--- src/rtl/seven_seg_scan_driver.sv ---
// Time-multiplexed N-digit seven-segment driver with frame-synchronous double buffering and blink.
// Outputs are registered one cycle behind the scan index; loads take effect only at frame wrap.
module seven_seg_scan_driver #(
   parameter int NUM_DIGITS   = 4,
   parameter int REFRESH_DIV  = 100000,
   parameter int BLINK_FRAMES = 64
) (
   input  logic                    clk,
   input  logic                    rst,
   input  logic                    load,
   input  logic [4*NUM_DIGITS-1:0] digit_codes,
   input  logic [NUM_DIGITS-1:0]   dp_in,
   input  logic [NUM_DIGITS-1:0]   digit_en,
   input  logic [NUM_DIGITS-1:0]   blink_mask,
   output logic [0:6]              segments,
   output logic                    dp,
   output logic [NUM_DIGITS-1:0]   anode_active,
   output logic                    frame_done
);

   localparam int IDX_W  = $clog2(NUM_DIGITS);
   localparam int CNT_W  = $clog2(REFRESH_DIV);
   localparam int BLK_W  = (BLINK_FRAMES > 1) ? $clog2(BLINK_FRAMES) : 1;
   localparam int CODE_W = 4 * NUM_DIGITS;

   logic [CNT_W-1:0]      r_refresh_cnt;
   logic [IDX_W-1:0]      r_scan_idx;
   logic [BLK_W-1:0]      r_blink_cnt;
   logic                  r_blink_phase;
   logic                  r_pending;
   logic [CODE_W-1:0]     r_stg_codes;
   logic [NUM_DIGITS-1:0] r_stg_dp;
   logic [NUM_DIGITS-1:0] r_stg_en;
   logic [NUM_DIGITS-1:0] r_stg_blink;
   logic [CODE_W-1:0]     r_act_codes;
   logic [NUM_DIGITS-1:0] r_act_dp;
   logic [NUM_DIGITS-1:0] r_act_en;
   logic [NUM_DIGITS-1:0] r_act_blink;
   logic [0:6]            r_segments;
   logic                  r_dp;
   logic [NUM_DIGITS-1:0] r_anode;
   logic                  r_frame_done;

   logic                  w_slot_end;
   logic                  w_frame_wrap;
   logic [IDX_W-1:0]      w_anode_k;
   logic [3:0]            w_code;
   logic                  w_blank;
   logic [0:6]            w_seg;
   logic [NUM_DIGITS-1:0] w_anode_sel;

   assign w_slot_end   = (r_refresh_cnt == CNT_W'(REFRESH_DIV - 1));
   assign w_frame_wrap = w_slot_end && (r_scan_idx == IDX_W'(NUM_DIGITS - 1));
   // Scan starts at the leftmost (MSB) anode.
   assign w_anode_k    = IDX_W'(NUM_DIGITS - 1) - r_scan_idx;
   assign w_code       = r_act_codes[{w_anode_k, 2'b00} +: 4];
   assign w_blank      = ~r_act_en[w_anode_k] | (r_act_blink[w_anode_k] & r_blink_phase);
   assign w_anode_sel  = {{(NUM_DIGITS-1){1'b0}}, 1'b1} << w_anode_k;

   always_comb begin
      w_seg = 7'b1111111;
      case (w_code)
         4'd0:    w_seg = 7'b0000001;
         4'd1:    w_seg = 7'b1001111;
         4'd2:    w_seg = 7'b0010010;
         4'd3:    w_seg = 7'b0000110;
         4'd4:    w_seg = 7'b1001100;
         4'd5:    w_seg = 7'b0100100;
         4'd6:    w_seg = 7'b0100000;
         4'd7:    w_seg = 7'b0001111;
         4'd8:    w_seg = 7'b0000000;
         4'd9:    w_seg = 7'b0000100;
         4'd10:   w_seg = 7'b1111110;
         4'd11:   w_seg = 7'b0111001;
         4'd14:   w_seg = 7'b0110000;
         default: w_seg = 7'b1111111;
      endcase
   end

   always_ff @(posedge clk or posedge rst) begin
      if (rst) begin
         r_refresh_cnt <= '0;
         r_scan_idx    <= '0;
         r_blink_cnt   <= '0;
         r_blink_phase <= 1'b0;
      end else begin
         if (w_slot_end) begin
            r_refresh_cnt <= '0;
            r_scan_idx    <= w_frame_wrap ? '0 : r_scan_idx + IDX_W'(1);
         end else begin
            r_refresh_cnt <= r_refresh_cnt + CNT_W'(1);
         end
         if (w_frame_wrap) begin
            if (r_blink_cnt == BLK_W'(BLINK_FRAMES - 1)) begin
               r_blink_cnt   <= '0;
               r_blink_phase <= ~r_blink_phase;
            end else begin
               r_blink_cnt <= r_blink_cnt + BLK_W'(1);
            end
         end
      end
   end

   // A load landing on the wrap cycle bypasses staging so it shows in the very next slot.
   always_ff @(posedge clk or posedge rst) begin
      if (rst) begin
         r_pending   <= 1'b0;
         r_stg_codes <= '0;
         r_stg_dp    <= '0;
         r_stg_en    <= '0;
         r_stg_blink <= '0;
         r_act_codes <= '0;
         r_act_dp    <= '0;
         r_act_en    <= '0;
         r_act_blink <= '0;
      end else begin
         if (load) begin
            r_stg_codes <= digit_codes;
            r_stg_dp    <= dp_in;
            r_stg_en    <= digit_en;
            r_stg_blink <= blink_mask;
         end
         if (w_frame_wrap) begin
            r_pending <= 1'b0;
            if (load) begin
               r_act_codes <= digit_codes;
               r_act_dp    <= dp_in;
               r_act_en    <= digit_en;
               r_act_blink <= blink_mask;
            end else if (r_pending) begin
               r_act_codes <= r_stg_codes;
               r_act_dp    <= r_stg_dp;
               r_act_en    <= r_stg_en;
               r_act_blink <= r_stg_blink;
            end
         end else if (load) begin
            r_pending <= 1'b1;
         end
      end
   end

   always_ff @(posedge clk or posedge rst) begin
      if (rst) begin
         r_segments   <= 7'b1111111;
         r_dp         <= 1'b1;
         r_anode      <= '1;
         r_frame_done <= 1'b0;
      end else begin
         r_frame_done <= w_frame_wrap;
         if (w_blank) begin
            r_segments <= 7'b1111111;
            r_dp       <= 1'b1;
            r_anode    <= '1;
         end else begin
            r_segments <= w_seg;
            r_dp       <= ~r_act_dp[w_anode_k];
            r_anode    <= ~w_anode_sel;
         end
      end
   end

   assign segments     = r_segments;
   assign dp           = r_dp;
   assign anode_active = r_anode;
   assign frame_done   = r_frame_done;

endmodule

--- config.mk ---
export PLATFORM = asap7
export DESIGN_NAME = seven_seg_scan_driver
export DESIGN_NICKNAME = d
export VERILOG_FILES = /design/src/rtl/seven_seg_scan_driver.sv
export SDC_FILE = /design/constraint.sdc
export NUM_CORES = 1
export LEC_CHECK = 0
export ABC_CLOCK_PERIOD_IN_PS = 530
export BUFFER_PORTS_ARGS = -buffer_cell BUFx2_ASAP7_75t_R
export CAP_MARGIN = 20
export CORE_MARGIN = 3
export CORE_UTILIZATION = 50
export CORNER = TC
export CTS_BUF_LIST = BUFx8_ASAP7_75t_R
export CTS_CLUSTER_SIZE = 14
export DETAILED_ROUTE_END_ITERATION = 8
export GPL_TIMING_DRIVEN = 0
export HOLD_SLACK_MARGIN = 15.0
export MAX_ROUTING_LAYER = M5
export PLACE_DENSITY = 0.7
export SKIP_CTS_REPAIR_TIMING = 1
export SLEW_MARGIN = 20
export SYNTH_ARGS = -nofsm -noshare
export SYNTH_HDL_FRONTEND = slang
export SYNTH_SLANG_ARGS = --single-unit
--- constraint.sdc ---
# times in ps, capacitances in fF
create_clock -name clk -period 530 [get_ports clk]
set_input_delay 26.5 -clock clk [delete_from_list [all_inputs] [get_ports clk]]
set_output_delay 26.5 -clock clk [all_outputs]
set_load 1 [all_outputs]
==> results of run 1 <==
cell usage after synthesis:
| library cell | number |
|---|---|
| AO221x1 | 2 |
| OR4x1 | 7 |
| OR3x1 | 14 |
| OR5x1 | 6 |
| AO21x1 | 9 |
| OA21x2 | 59 |
| DFFASRHQNx1 | 96 |
| AO211x2 | 9 |
| OR2x2 | 11 |
| XNOR2x2 | 11 |
| TIEHIx1 | 1 |
| OAI21x1 | 7 |
| AO31x2 | 1 |
| XOR2x2 | 6 |
| INVx1 | 36 |
| BUFx6f | 3 |
| AND3x1 | 4 |
| AOI211x1 | 6 |
| AND4x1 | 5 |
| OA211x2 | 8 |
| NOR2x1 | 8 |
| AO22x1 | 1 |
| AND2x2 | 19 |
| NAND2x1 | 65 |
| OA22x2 | 1 |
| AOI22x1 | 3 |
| BUFx2 | 18 |
| AOI221x1 | 1 |
cells in the final DEF, fill, tap and decap left out, drive strengths merged, types with 8 or more instances in the layout:
master / n
AND2: 19
OA21: 59
AO211: 9
AO21: 9
DFFASRHQN: 96
NAND2: 65
BUF: 136
OR3: 14
XNOR2: 11
INV: 42
OR2: 11
NOR2: 8
TIEHI: 96
OA211: 8
power groups by stage:
stage / registers [mW] / clock network (mW) / logic [mW]
after floorplan: 0.187 / 0 / 0.0388
final: 0.183 / 0.142 / 0.0580
after global routing: 0.183 / 0.150 / 0.0617
after global placement: 0.188 / 0 / 0.0477
after CTS: 0.183 / 0.144 / 0.0507
after detailed placement: 0.187 / 0 / 0.0505
worst register-to-register path: stages, from the launching register on:
cell	delay, ps
DFFASRHQNx1	79
OR5x1	69
OR5x1	56
OR3x1	40
BUFx2	38
OR3x1	36
XOR2x2	34
layout make-up:
class	instances	area [um2]	share of cell area (%)
Sequential cell	96	36.4	42.6
Multi-Input combinational cell	263	28.4	33.3
Timing Repair Buffer	105	8.38	9.82
Tie cell	96	4.20	4.92
Tap cell	84	2.45	2.87
Clock buffer	10	1.75	2.05
Buffer	21	1.75	2.05
Inverter	36	1.62	1.90
Clock inverter	6	0.423	0.495
logic make-up (layout without fill, tap and decap cells):
| group | Yosys count | in the layout |
|---|---|---|
| AOI/OAI and AO/OA | 107 | 107 |
| xor gates and xnor gates | 17 | 17 |
| buffers and inverters | 57 | 178 |
| DFF | 96 | 96 |
| other | 1 | 96 |
| and+or+nand+nor | 139 | 139 |
registers in the layout (all words and copies together), names as in the netlist, 2 cells and up:
register and count:
r_refresh_cnt 17, segments 7, r_stg_codes 16, anode_active 4
r_stg_dp 4, r_scan_idx 2, r_act_en 4, r_stg_blink 4
r_stg_en 4, r_act_blink 4, r_blink_cnt 6, r_act_codes 16
r_act_dp 4
metal layers:
| layer | track usage, % | up-vias | part of all wire, % |
|---|---|---|---|
| M1 | - | 1724 | - |
| M2 | 10.6 | 2476 | 41 |
| M3 | 8.40 | 195 | 46 |
| M4 | 1.92 | 41 | 7.7 |
| M5 | 2.56 | 0 | 4.9 |
| M6 | - | 0 | 0 |
| M7 | - | - | 0 |
final timing paths:
| path | cells past startpoint | endpoint | startpoint | slack (ps) |
|---|---|---|---|---|
| hold reg to reg | 0 | r_refresh_cnt[0] | r_refresh_cnt[0] | 63 |
| max in group asynchronous | 5 | anode_active[3] | rst | 449 |
| hold / removal | 4 | r_stg_codes[11] | digit_codes[11] | 27 |
| setup / recovery | 6 | r_blink_cnt[3] | r_refresh_cnt[0] | 160 |
| setup reg to reg | 6 | r_blink_cnt[3] | r_refresh_cnt[0] | 160 |
| min in group asynchronous | 5 | r_stg_codes[7] | rst | 30 |
==> impl_metrics.yaml, run 1 <==
power:
  switchingPower_uw: 107
  seqPwrFrac_pct: 47.8
  clkPwrFrac_pct: 37.1
  pwr_density_cell_nw_per_um2: 4480
  ir_drop_mv: 1.81
  p_leak_nw: 60.9
  power_switching_share_pct: 28.1
  p_int_uw: 275
  p_total_uw: 382
  p_comb_share_pct: 15.2
route:
  wl_m3_um: 574
  wl_mm: 1.24
  dr_wl_m4_um: 96
  drt_iter0_drc: 95
  drt-vias-per-instance: 6.19
  routedWlPerCell_um: 1.73
  wl_m2_um: 509
  dr_total_vias: 4436
  remaining_drc_errors: 0
  drt_first_pass_iters: 4
  drtAntennaViolNets: 0
synthesis:
  synth-warning-count: 1
  yosys.area_share.simple_pct: 18.4
  syn_inst: 417
  synth_top_area_share_pct: 53.4
  yosys.area_share.adder_pct: 0
  synth_cell_types: 28
  ys_seq_elements: 96
  synthXorXnorAreaFrac_pct: 4.00
  synth_compound_area_share_pct: 19.3
  avgSynthCellArea_um2: 0.163
  synth_comb_area_leader: "compound AO/OA/AOI/OAI gates"
  synth.cell_area_um2: 68.1
  synth_largest_area_cell: "DFFASRHQNx1"
  yosys-top-cells-area: "DFFASRHQNx1, OA21x2, NAND2x1, AO211x2, XNOR2x2"
  seq_area_frac_synth_pct: 53.4
cells_and_area:
  drive_gt1_share_pct: 42.2
  nNetsFinal: 659
  utilization_pct: 64.8
  area_growth_syn_to_layout_pct: 25.2
  n_antenna_cell: 0
  final_cells: 717
  stdcell_area_um2: 85.4
  fillCellCount: 699
clocking:
  cts_tree: "done"
  root_buffer: "BUFx8"
  clock_latency_ps: 56
  clock-sinks: 96
  clockBufferDepth: 2
  clk_pin_slew_worst_paths_ps: 19
  htree_levels: 3
  cts_made_buffers: 9
sta:
  min_period_ps: 370
  worst_hold_slack_ps: 27.1
  fin_crit_sh_pct: 69.8
  setup_viol: 0
  rsz0062_at_grt: "no"
  max_slew.worst_pin.slew_ps: 88.2
  worst_slack_ps: 160
  max_slew_margin_pct: 72.4
  hold_violations: 0
  worst_clock_skew_ps: 4.30
  slew_violations: 0
  max_freq_mhz: 2700
  tns_ps: 0
global_route:
  grt_usage_pct: 6.19
  grt_pass1_wl_mm: 1.96
  first_global_vias: 3916
  overflow: 0
  grt_max_degree: 42
critical_path:
  startpoint_type: "flip-flop"
  max_stage_delay_ps: 79
  path_buf_inv: 1
  slowest_stage: "DFFASRHQNx1"
  arrival_ps: 408
  crit_type: "flip-flop to flip-flop"
  crit_chain: "OR5x1 -> OR5x1 -> OR3x1 -> BUFx2 -> OR3x1 -> XOR2x2"
  cp-end-kind: "flip-flop"
  required_ps: 568
  crit_fanout: 10
  cp_top_family: "simple AND/OR/NAND/NOR gates"
floorplan:
  rows: 42
  core_area_um2: 132
  die-area_um2: 312
  start_util_pct: 51.8
  chipHeight_um: 17.7
  pin_count: 44
  fp.dieW_um: 17.7
placement:
  place_hpwl_um: 935
  pre_cts_ws_ps: 166
  portBuffers: 43
  dpl_cell_area_um2: 78.8
  place.gp.congestion: 0.583
  dp.cells: 641
run:
  max_cap_violations: 0
run_status:
  status: "complete, no violations"
min_path:
  min_path_type: "primary input to flip-flop"
(Power assumes the default switching activity.)
==> inputs of run 2 (changes only) <==
--- a/config.mk
+++ b/config.mk
@@ -5,7 +5,8 @@
 export SDC_FILE = /design/constraint.sdc
 export NUM_CORES = 1
 export LEC_CHECK = 0
-export ABC_CLOCK_PERIOD_IN_PS = 530
+export ABC_AREA = 1
+export ABC_CLOCK_PERIOD_IN_PS = 380
 export BUFFER_PORTS_ARGS = -buffer_cell BUFx2_ASAP7_75t_R
 export CAP_MARGIN = 20
 export CORE_MARGIN = 3
==> constraint.sdc (replaced) <==
# times in ps, capacitances in fF
create_clock -name clk -period 380 [get_ports clk]
set_input_delay 19 -clock clk [delete_from_list [all_inputs] [get_ports clk]]
set_output_delay 19 -clock clk [all_outputs]
set_load 1 [all_outputs]
==> impl_metrics.yaml, run 2 <==
run_status:
  status: "complete, no violations"
sta:
  max_freq_mhz: 3150
  min_period_ps: 318
  max_slew.worst_pin.slew_ps: 121
  hold_violations: 0
  fin_crit_sh_pct: 83.6
  setup_viol: 0
  rsz0062_at_grt: "no"
  tns_ps: 0
  worst_hold_slack_ps: 20.4
  max_slew_margin_pct: 62.1
  slew_violations: 0
  worst_clock_skew_ps: 4.16
cells_and_area:
  stdcell_area_um2: 97.1
  area_growth_syn_to_layout_pct: 21.5
  largest_reg_flops: 17
  multi_input_area_um2: 37.5
  layout_commonest_cell: "BUFx2"
  fillCellCount: 798
  regArea_um2: 36.4
  n_antenna_cell: 0
  nNetsFinal: 762
  final_cell_mix: "BUFx2, DFFASRHQNx1, TIEHIx1, NOR2x1, INVx1"
  utilization_pct: 63.5
  reg_top3: "r_refresh_cnt: 17 flops, r_act_codes: 16 flops, r_stg_codes: 16 flops"
  drive_gt1_share_pct: 29.6
  top_register: "r_refresh_cnt"
critical_path:
  slowest_stage: "DFFASRHQNx1"
  crit_type: "flip-flop to flip-flop"
  arrival_ps: 355
  cp-end-kind: "flip-flop"
  startpoint_type: "flip-flop"
  crit_fanout: 10
  crit_chain: "NAND2x2 -> NOR2x1 -> NAND2x2 -> NOR3x2 -> NAND2x2 -> BUFx12f -> OAI21x1 -> NAND2x2"
  cpMostUsedCell: "NAND2x2"
  required_ps: 417
  max_stage_delay_ps: 89
clocking:
  root_buffer: "BUFx8"
  htree_levels: 3
  cts_tree: "done"
  clock_latency_ps: 56
  clk_pin_slew_worst_paths_ps: 19
  clockBufferDepth: 2
  clock-sinks: 96
  cts_made_buffers: 9
floorplan:
  fp.dieW_um: 18.6
  rows: 45
  chipHeight_um: 18.6
  pin_count: 44
  start_util_pct: 52.2
  die-area_um2: 347
  core_area_um2: 153
synthesis:
  synth.most_common_cell: "DFFASRHQNx1"
  synth.cell_area_um2: 79.9
  yosys-top-cells-area: "DFFASRHQNx1, NOR2x1, OAI21x1, NAND3x1, NAND2x2"
  avgSynthCellArea_um2: 0.153
  synth-warning-count: 1
  async_reset_ff_share_pct: 100
  seq_area_frac_synth_pct: 45.6
  ys_seq_elements: 96
  syn_inst: 521
  synth_top_area_share_pct: 45.6
  synth_commonest_cells: "DFFASRHQNx1, NOR2x1, INVx1"
  synth_cell_types: 34
  synth_largest_area_cell: "DFFASRHQNx1"
  ys.flop_type: "DFFASRHQNx1"
global_route:
  grt_pass1_wl_mm: 2.21
  grt_max_degree: 50
  first_global_vias: 4444
  overflow: 0
  grt_usage_pct: 6.36
route:
  wl_m3_um: 634
  wl_mm: 1.39
  routedWlPerCell_um: 1.68
  remaining_drc_errors: 0
  wl_m2_um: 581
  dr_wl_m4_um: 107
  drtAntennaViolNets: 0
  drt_first_pass_iters: 3
  dr_total_vias: 4894
  drt_iter0_drc: 116
  drt-vias-per-instance: 5.92
min_path:
  min_path_type: "primary input to flip-flop"
placement:
  portBuffers: 43
  dpl_cell_area_um2: 90.6
  place_hpwl_mm: 1.07
  place.gp.congestion: 0.580
run:
  max_cap_violations: 0
power:
  ir_drop_mv: 2.72
  p_leak_nw: 75.1
  p_total_uw: 461
  pwr_density_cell_nw_per_um2: 4750
-- run 2: changes by cell type in the layout (fill, tap and decap cells not counted), sizes merged, moves of 7 or more --
cell	change
AO211	-9
OR2	-11
OR3	-7
AND2	-11
NAND3	+32
OAI21	+40
AOI21	+10
NAND2	+14
INV	+32
AO21	+23
NOR2	+71
OA21	-58
OA211	-8
-- run 2: power breakdown --
group	switching (mW)	leakage, nW	internal (mW)
combinational	0.0293	56.7	0.0221
clock	0.104	2.85	0.0958
sequential	0.00359	15.5	0.206
total	0.137	75.1	0.324
-- run 2: path summary, 6_finish.rpt --
| kind | startpoint | to | slack (ps) | depth (start not counted) |
|---|---|---|---|---|
| max in group asynchronous | rst | r_act_codes[11] | 272 | 7 |
| worst max-delay path | r_refresh_cnt[8] | r_act_blink[1] | 62 | 8 |
| worst min-delay path | digit_codes[0] | r_stg_codes[0] | 20 | 4 |
| worst max register to register | r_refresh_cnt[8] | r_act_blink[1] | 62 | 8 |
| min in group asynchronous | rst | r_refresh_cnt[12] | 34 | 6 |
| worst min register to register | r_blink_cnt[2] | r_blink_cnt[2] | 56 | 1 |
-- run 2: cell families after synthesis --
logic type,synth area share [%]
XOR/XNOR,3.62
flip-flops,45.6
other,0.0548
AO/OA/AOI/OAI,12.7
AND/OR/NAND/NOR,30.7
buffers and inverters,7.41
-- run 2: per-stage QoR --
stage               instances  worst slack (ps)
detailed placement        751              65.1
global route              826              49.9
CTS                       767              65.7
floorplan                 616              91.8
global placement          749              70.1
finish                    826              62.2
-- run 2: cell type report --
| cell class | count | area share, % |
|---|---|---|
| clock buffers | 10 | 1.80 |
| clock inverters | 6 | 0.451 |
| plain buffers | 22 | 2.84 |
| inverters | 68 | 3.30 |
| flip-flops and latches | 96 | 37.5 |
| well taps | 90 | 2.70 |
| repair buffers | 104 | 8.44 |
| tie cells | 96 | 4.33 |
| multi-input cells | 334 | 38.6 |
-- run 2: critical path: cells and delay by family, from the launching register on --
family          cells  cell delay [ps]
buf+inv             1               32
flops               1               89
compound gates      1               15
simple gates        6              155
-- run 2: metal layers --
layer | global-route usage [%] | up-vias | share of wire (%)
M1 | - | 1957 | -
M2 | 11.6 | 2732 | 42
M3 | 8.59 | 176 | 46
M4 | 1.79 | 29 | 7.7
M5 | 2.07 | 0 | 4.4
M6 | - | 0 | 0
M7 | - | - | 0
==> inputs of run 3 (changes only) <==
--- a/config.mk
+++ b/config.mk
@@ -6,7 +6,7 @@
 export NUM_CORES = 1
 export LEC_CHECK = 0
 export ABC_AREA = 1
-export ABC_CLOCK_PERIOD_IN_PS = 380
+export ABC_CLOCK_PERIOD_IN_PS = 320
 export BUFFER_PORTS_ARGS = -buffer_cell BUFx2_ASAP7_75t_R
 export CAP_MARGIN = 20
 export CORE_MARGIN = 3
==> constraint.sdc (replaced) <==
# times in ps, capacitances in fF
create_clock -name clk -period 320 [get_ports clk]
set_input_delay 16 -clock clk [delete_from_list [all_inputs] [get_ports clk]]
set_output_delay 16 -clock clk [all_outputs]
set_load 1 [all_outputs]
==> impl_metrics.yaml, run 3 (synthesis results as in run 2) <==
critical_path:
  r2r-start: "r_refresh_cnt[9]"
  rrSetupSlack_ps: 11
  r2r-end: "r_act_blink[1]"
  crit_type: "flip-flop to flip-flop"
  arrival_ps: 346
  crit_fanout: 10
  cp-end-kind: "flip-flop"
  reg2reg_depth: 7
  startpoint_type: "flip-flop"
  required_ps: 357
  slowest_stage: "DFFASRHQNx1"
  cpMostUsedCell: "NAND2x2"
  crit_chain: "NOR2x2 -> NAND3x2 -> NOR3x2 -> NAND2x2 -> BUFx12f -> OAI21x1 -> NAND2x2"
  max_stage_delay_ps: 83
route:
  drt_iter0_drc: 112
  routedWlPerCell_um: 1.67
  drt_first_pass_iters: 4
  wl_mm: 1.41
  drtAntennaViolNets: 0
  drt-vias-per-instance: 5.92
  dr_total_vias: 4973
  remaining_drc_errors: 0
sta:
  worst_hold_slack_ps: 17.4
  worst_slack_ps: 10.6
  max_slew_margin_pct: 61.9
  setup_viol: 0
  fin_crit_sh_pct: 96.7
  min_period_ps: 309
  hold_violations: 0
  tns_ps: 0
  worst_clock_skew_ps: 4.22
  max_freq_mhz: 3230
  rsz0062_at_grt: "no"
  max_slew.worst_pin.slew_ps: 122
  slew_violations: 0
global_route:
  grt_pass1_wl_mm: 2.21
  overflow: 0
  first_global_vias: 4444
  grt_max_degree: 50
  grt_usage_pct: 6.36
run_status:
  status: "complete, no violations"
power:
  clkPwrFrac_pct: 43.2
  seqPwrFrac_pct: 45.4
  p_comb_share_pct: 11.4
  switchingPower_uw: 163
  p_total_uw: 549
  pwr_density_cell_nw_per_um2: 5590
  ir_drop_mv: 3.24
  p_leak_nw: 77.4
  p_int_uw: 386
  power_switching_share_pct: 29.7
cells_and_area:
  reg_top3: "r_refresh_cnt: 17 flops, r_act_codes: 16 flops, r_stg_codes: 16 flops"
  utilization_pct: 64.3
  final_cell_mix: "BUFx2, DFFASRHQNx1, TIEHIx1, NOR2x1, INVx1"
  layout_commonest_cell: "BUFx2"
  largest_reg_flops: 17
  nNetsFinal: 776
  top_register: "r_refresh_cnt"
  n_antenna_cell: 0
  area_growth_syn_to_layout_pct: 23.0
  drive_gt1_share_pct: 30.9
floorplan:
  chipHeight_um: 18.6
  fp.dieW_um: 18.6
  rows: 45
  core_area_um2: 153
  pin_count: 44
  die-area_um2: 347
  start_util_pct: 52.2
placement:
  pre_cts_ws_ps: 5.12
  portBuffers: 43
  place_hpwl_mm: 1.07
  place.gp.congestion: 0.580
clocking:
  clockBufferDepth: 2
  htree_levels: 3
  clk_pin_slew_worst_paths_ps: 19
  root_buffer: "BUFx8"
  cts_made_buffers: 9
  cts_tree: "done"
  clock-sinks: 96
  clock_latency_ps: 56
min_path:
  worstHoldStart: "digit_codes[3]"
  min_path_type: "primary input to flip-flop"
  hold_path_end: "r_stg_codes[3]"
  worstHoldPathCells: 4
run:
  max_cap_violations: 0
## run 3: cell types whose count changed in the layout (fill, tap and decap cells not counted), sizes merged
| cell | delta |
|---|---|
| BUF | +14 |
## run 3: area by class of cell
type	count	area, um2
Inverter	68	3.21
Fill cell	799	54.6
Sequential cell	96	36.4
Tie cell	96	4.20
Buffer	22	2.76
Clock buffer	10	1.75
Multi-Input combinational cell	334	37.5
Timing Repair Buffer	118	9.36
Clock inverter	6	0.437
Tap cell	90	2.62
## run 3: worst max path at each step
stage,from,endpoint,slack [ps],depth (start not counted)
after detailed placement,r_refresh_cnt[8],r_act_blink[1],5,8
final,r_refresh_cnt[9],r_act_blink[1],11,7
after CTS,r_refresh_cnt[8],r_act_blink[1],6,8
after floorplan,r_refresh_cnt[8],r_act_codes[14],32,8
after global routing,r_refresh_cnt[9],r_act_blink[0],1,7
after global placement,r_refresh_cnt[8],r_act_codes[3],10,8
## run 3: metal layers
| layer | GRT usage (%) | wire length, um | vias up |
|---|---|---|---|
| M1 | - | - | 1985 |
| M2 | 11.6 | 579 | 2780 |
| M3 | 8.59 | 650 | 177 |
| M4 | 1.79 | 115 | 31 |
| M5 | 2.07 | 61 | 0 |
| M6 | - | 0 | 0 |
| M7 | - | 0 | - |
## run 3: stage by stage
| stage | instances | area, um2 |
|---|---|---|
| 2_1_floorplan | 616 | 84.0 |
| 4_1_cts | 767 | 92.8 |
| 5_1_grt | 840 | 98.2 |
| 3_3_place_gp | 749 | 89.8 |
| 3_5_place_dp | 751 | 90.6 |
| 6_report | 840 | 98.2 |
## run 3: power groups by stage
| stage | Clock (mW) | Sequential, mW | Combinational [mW] |
|---|---|---|---|
| floorplan | 0 | 0.256 | 0.0349 |
| global placement | 0 | 0.256 | 0.0447 |
| detailed placement | 0 | 0.256 | 0.0484 |
| CTS | 0.241 | 0.250 | 0.0486 |
| global route | 0.254 | 0.250 | 0.0661 |
| finish | 0.237 | 0.249 | 0.0625 |
## run 3: critical path, delay by kind of cell (launching register included)
family                 cells  cell delay [ps]
flip-flops                 1               83
AND/OR/NAND/NOR            5              155
buffers and inverters      1               31
AO/OA/AOI/OAI              1               15
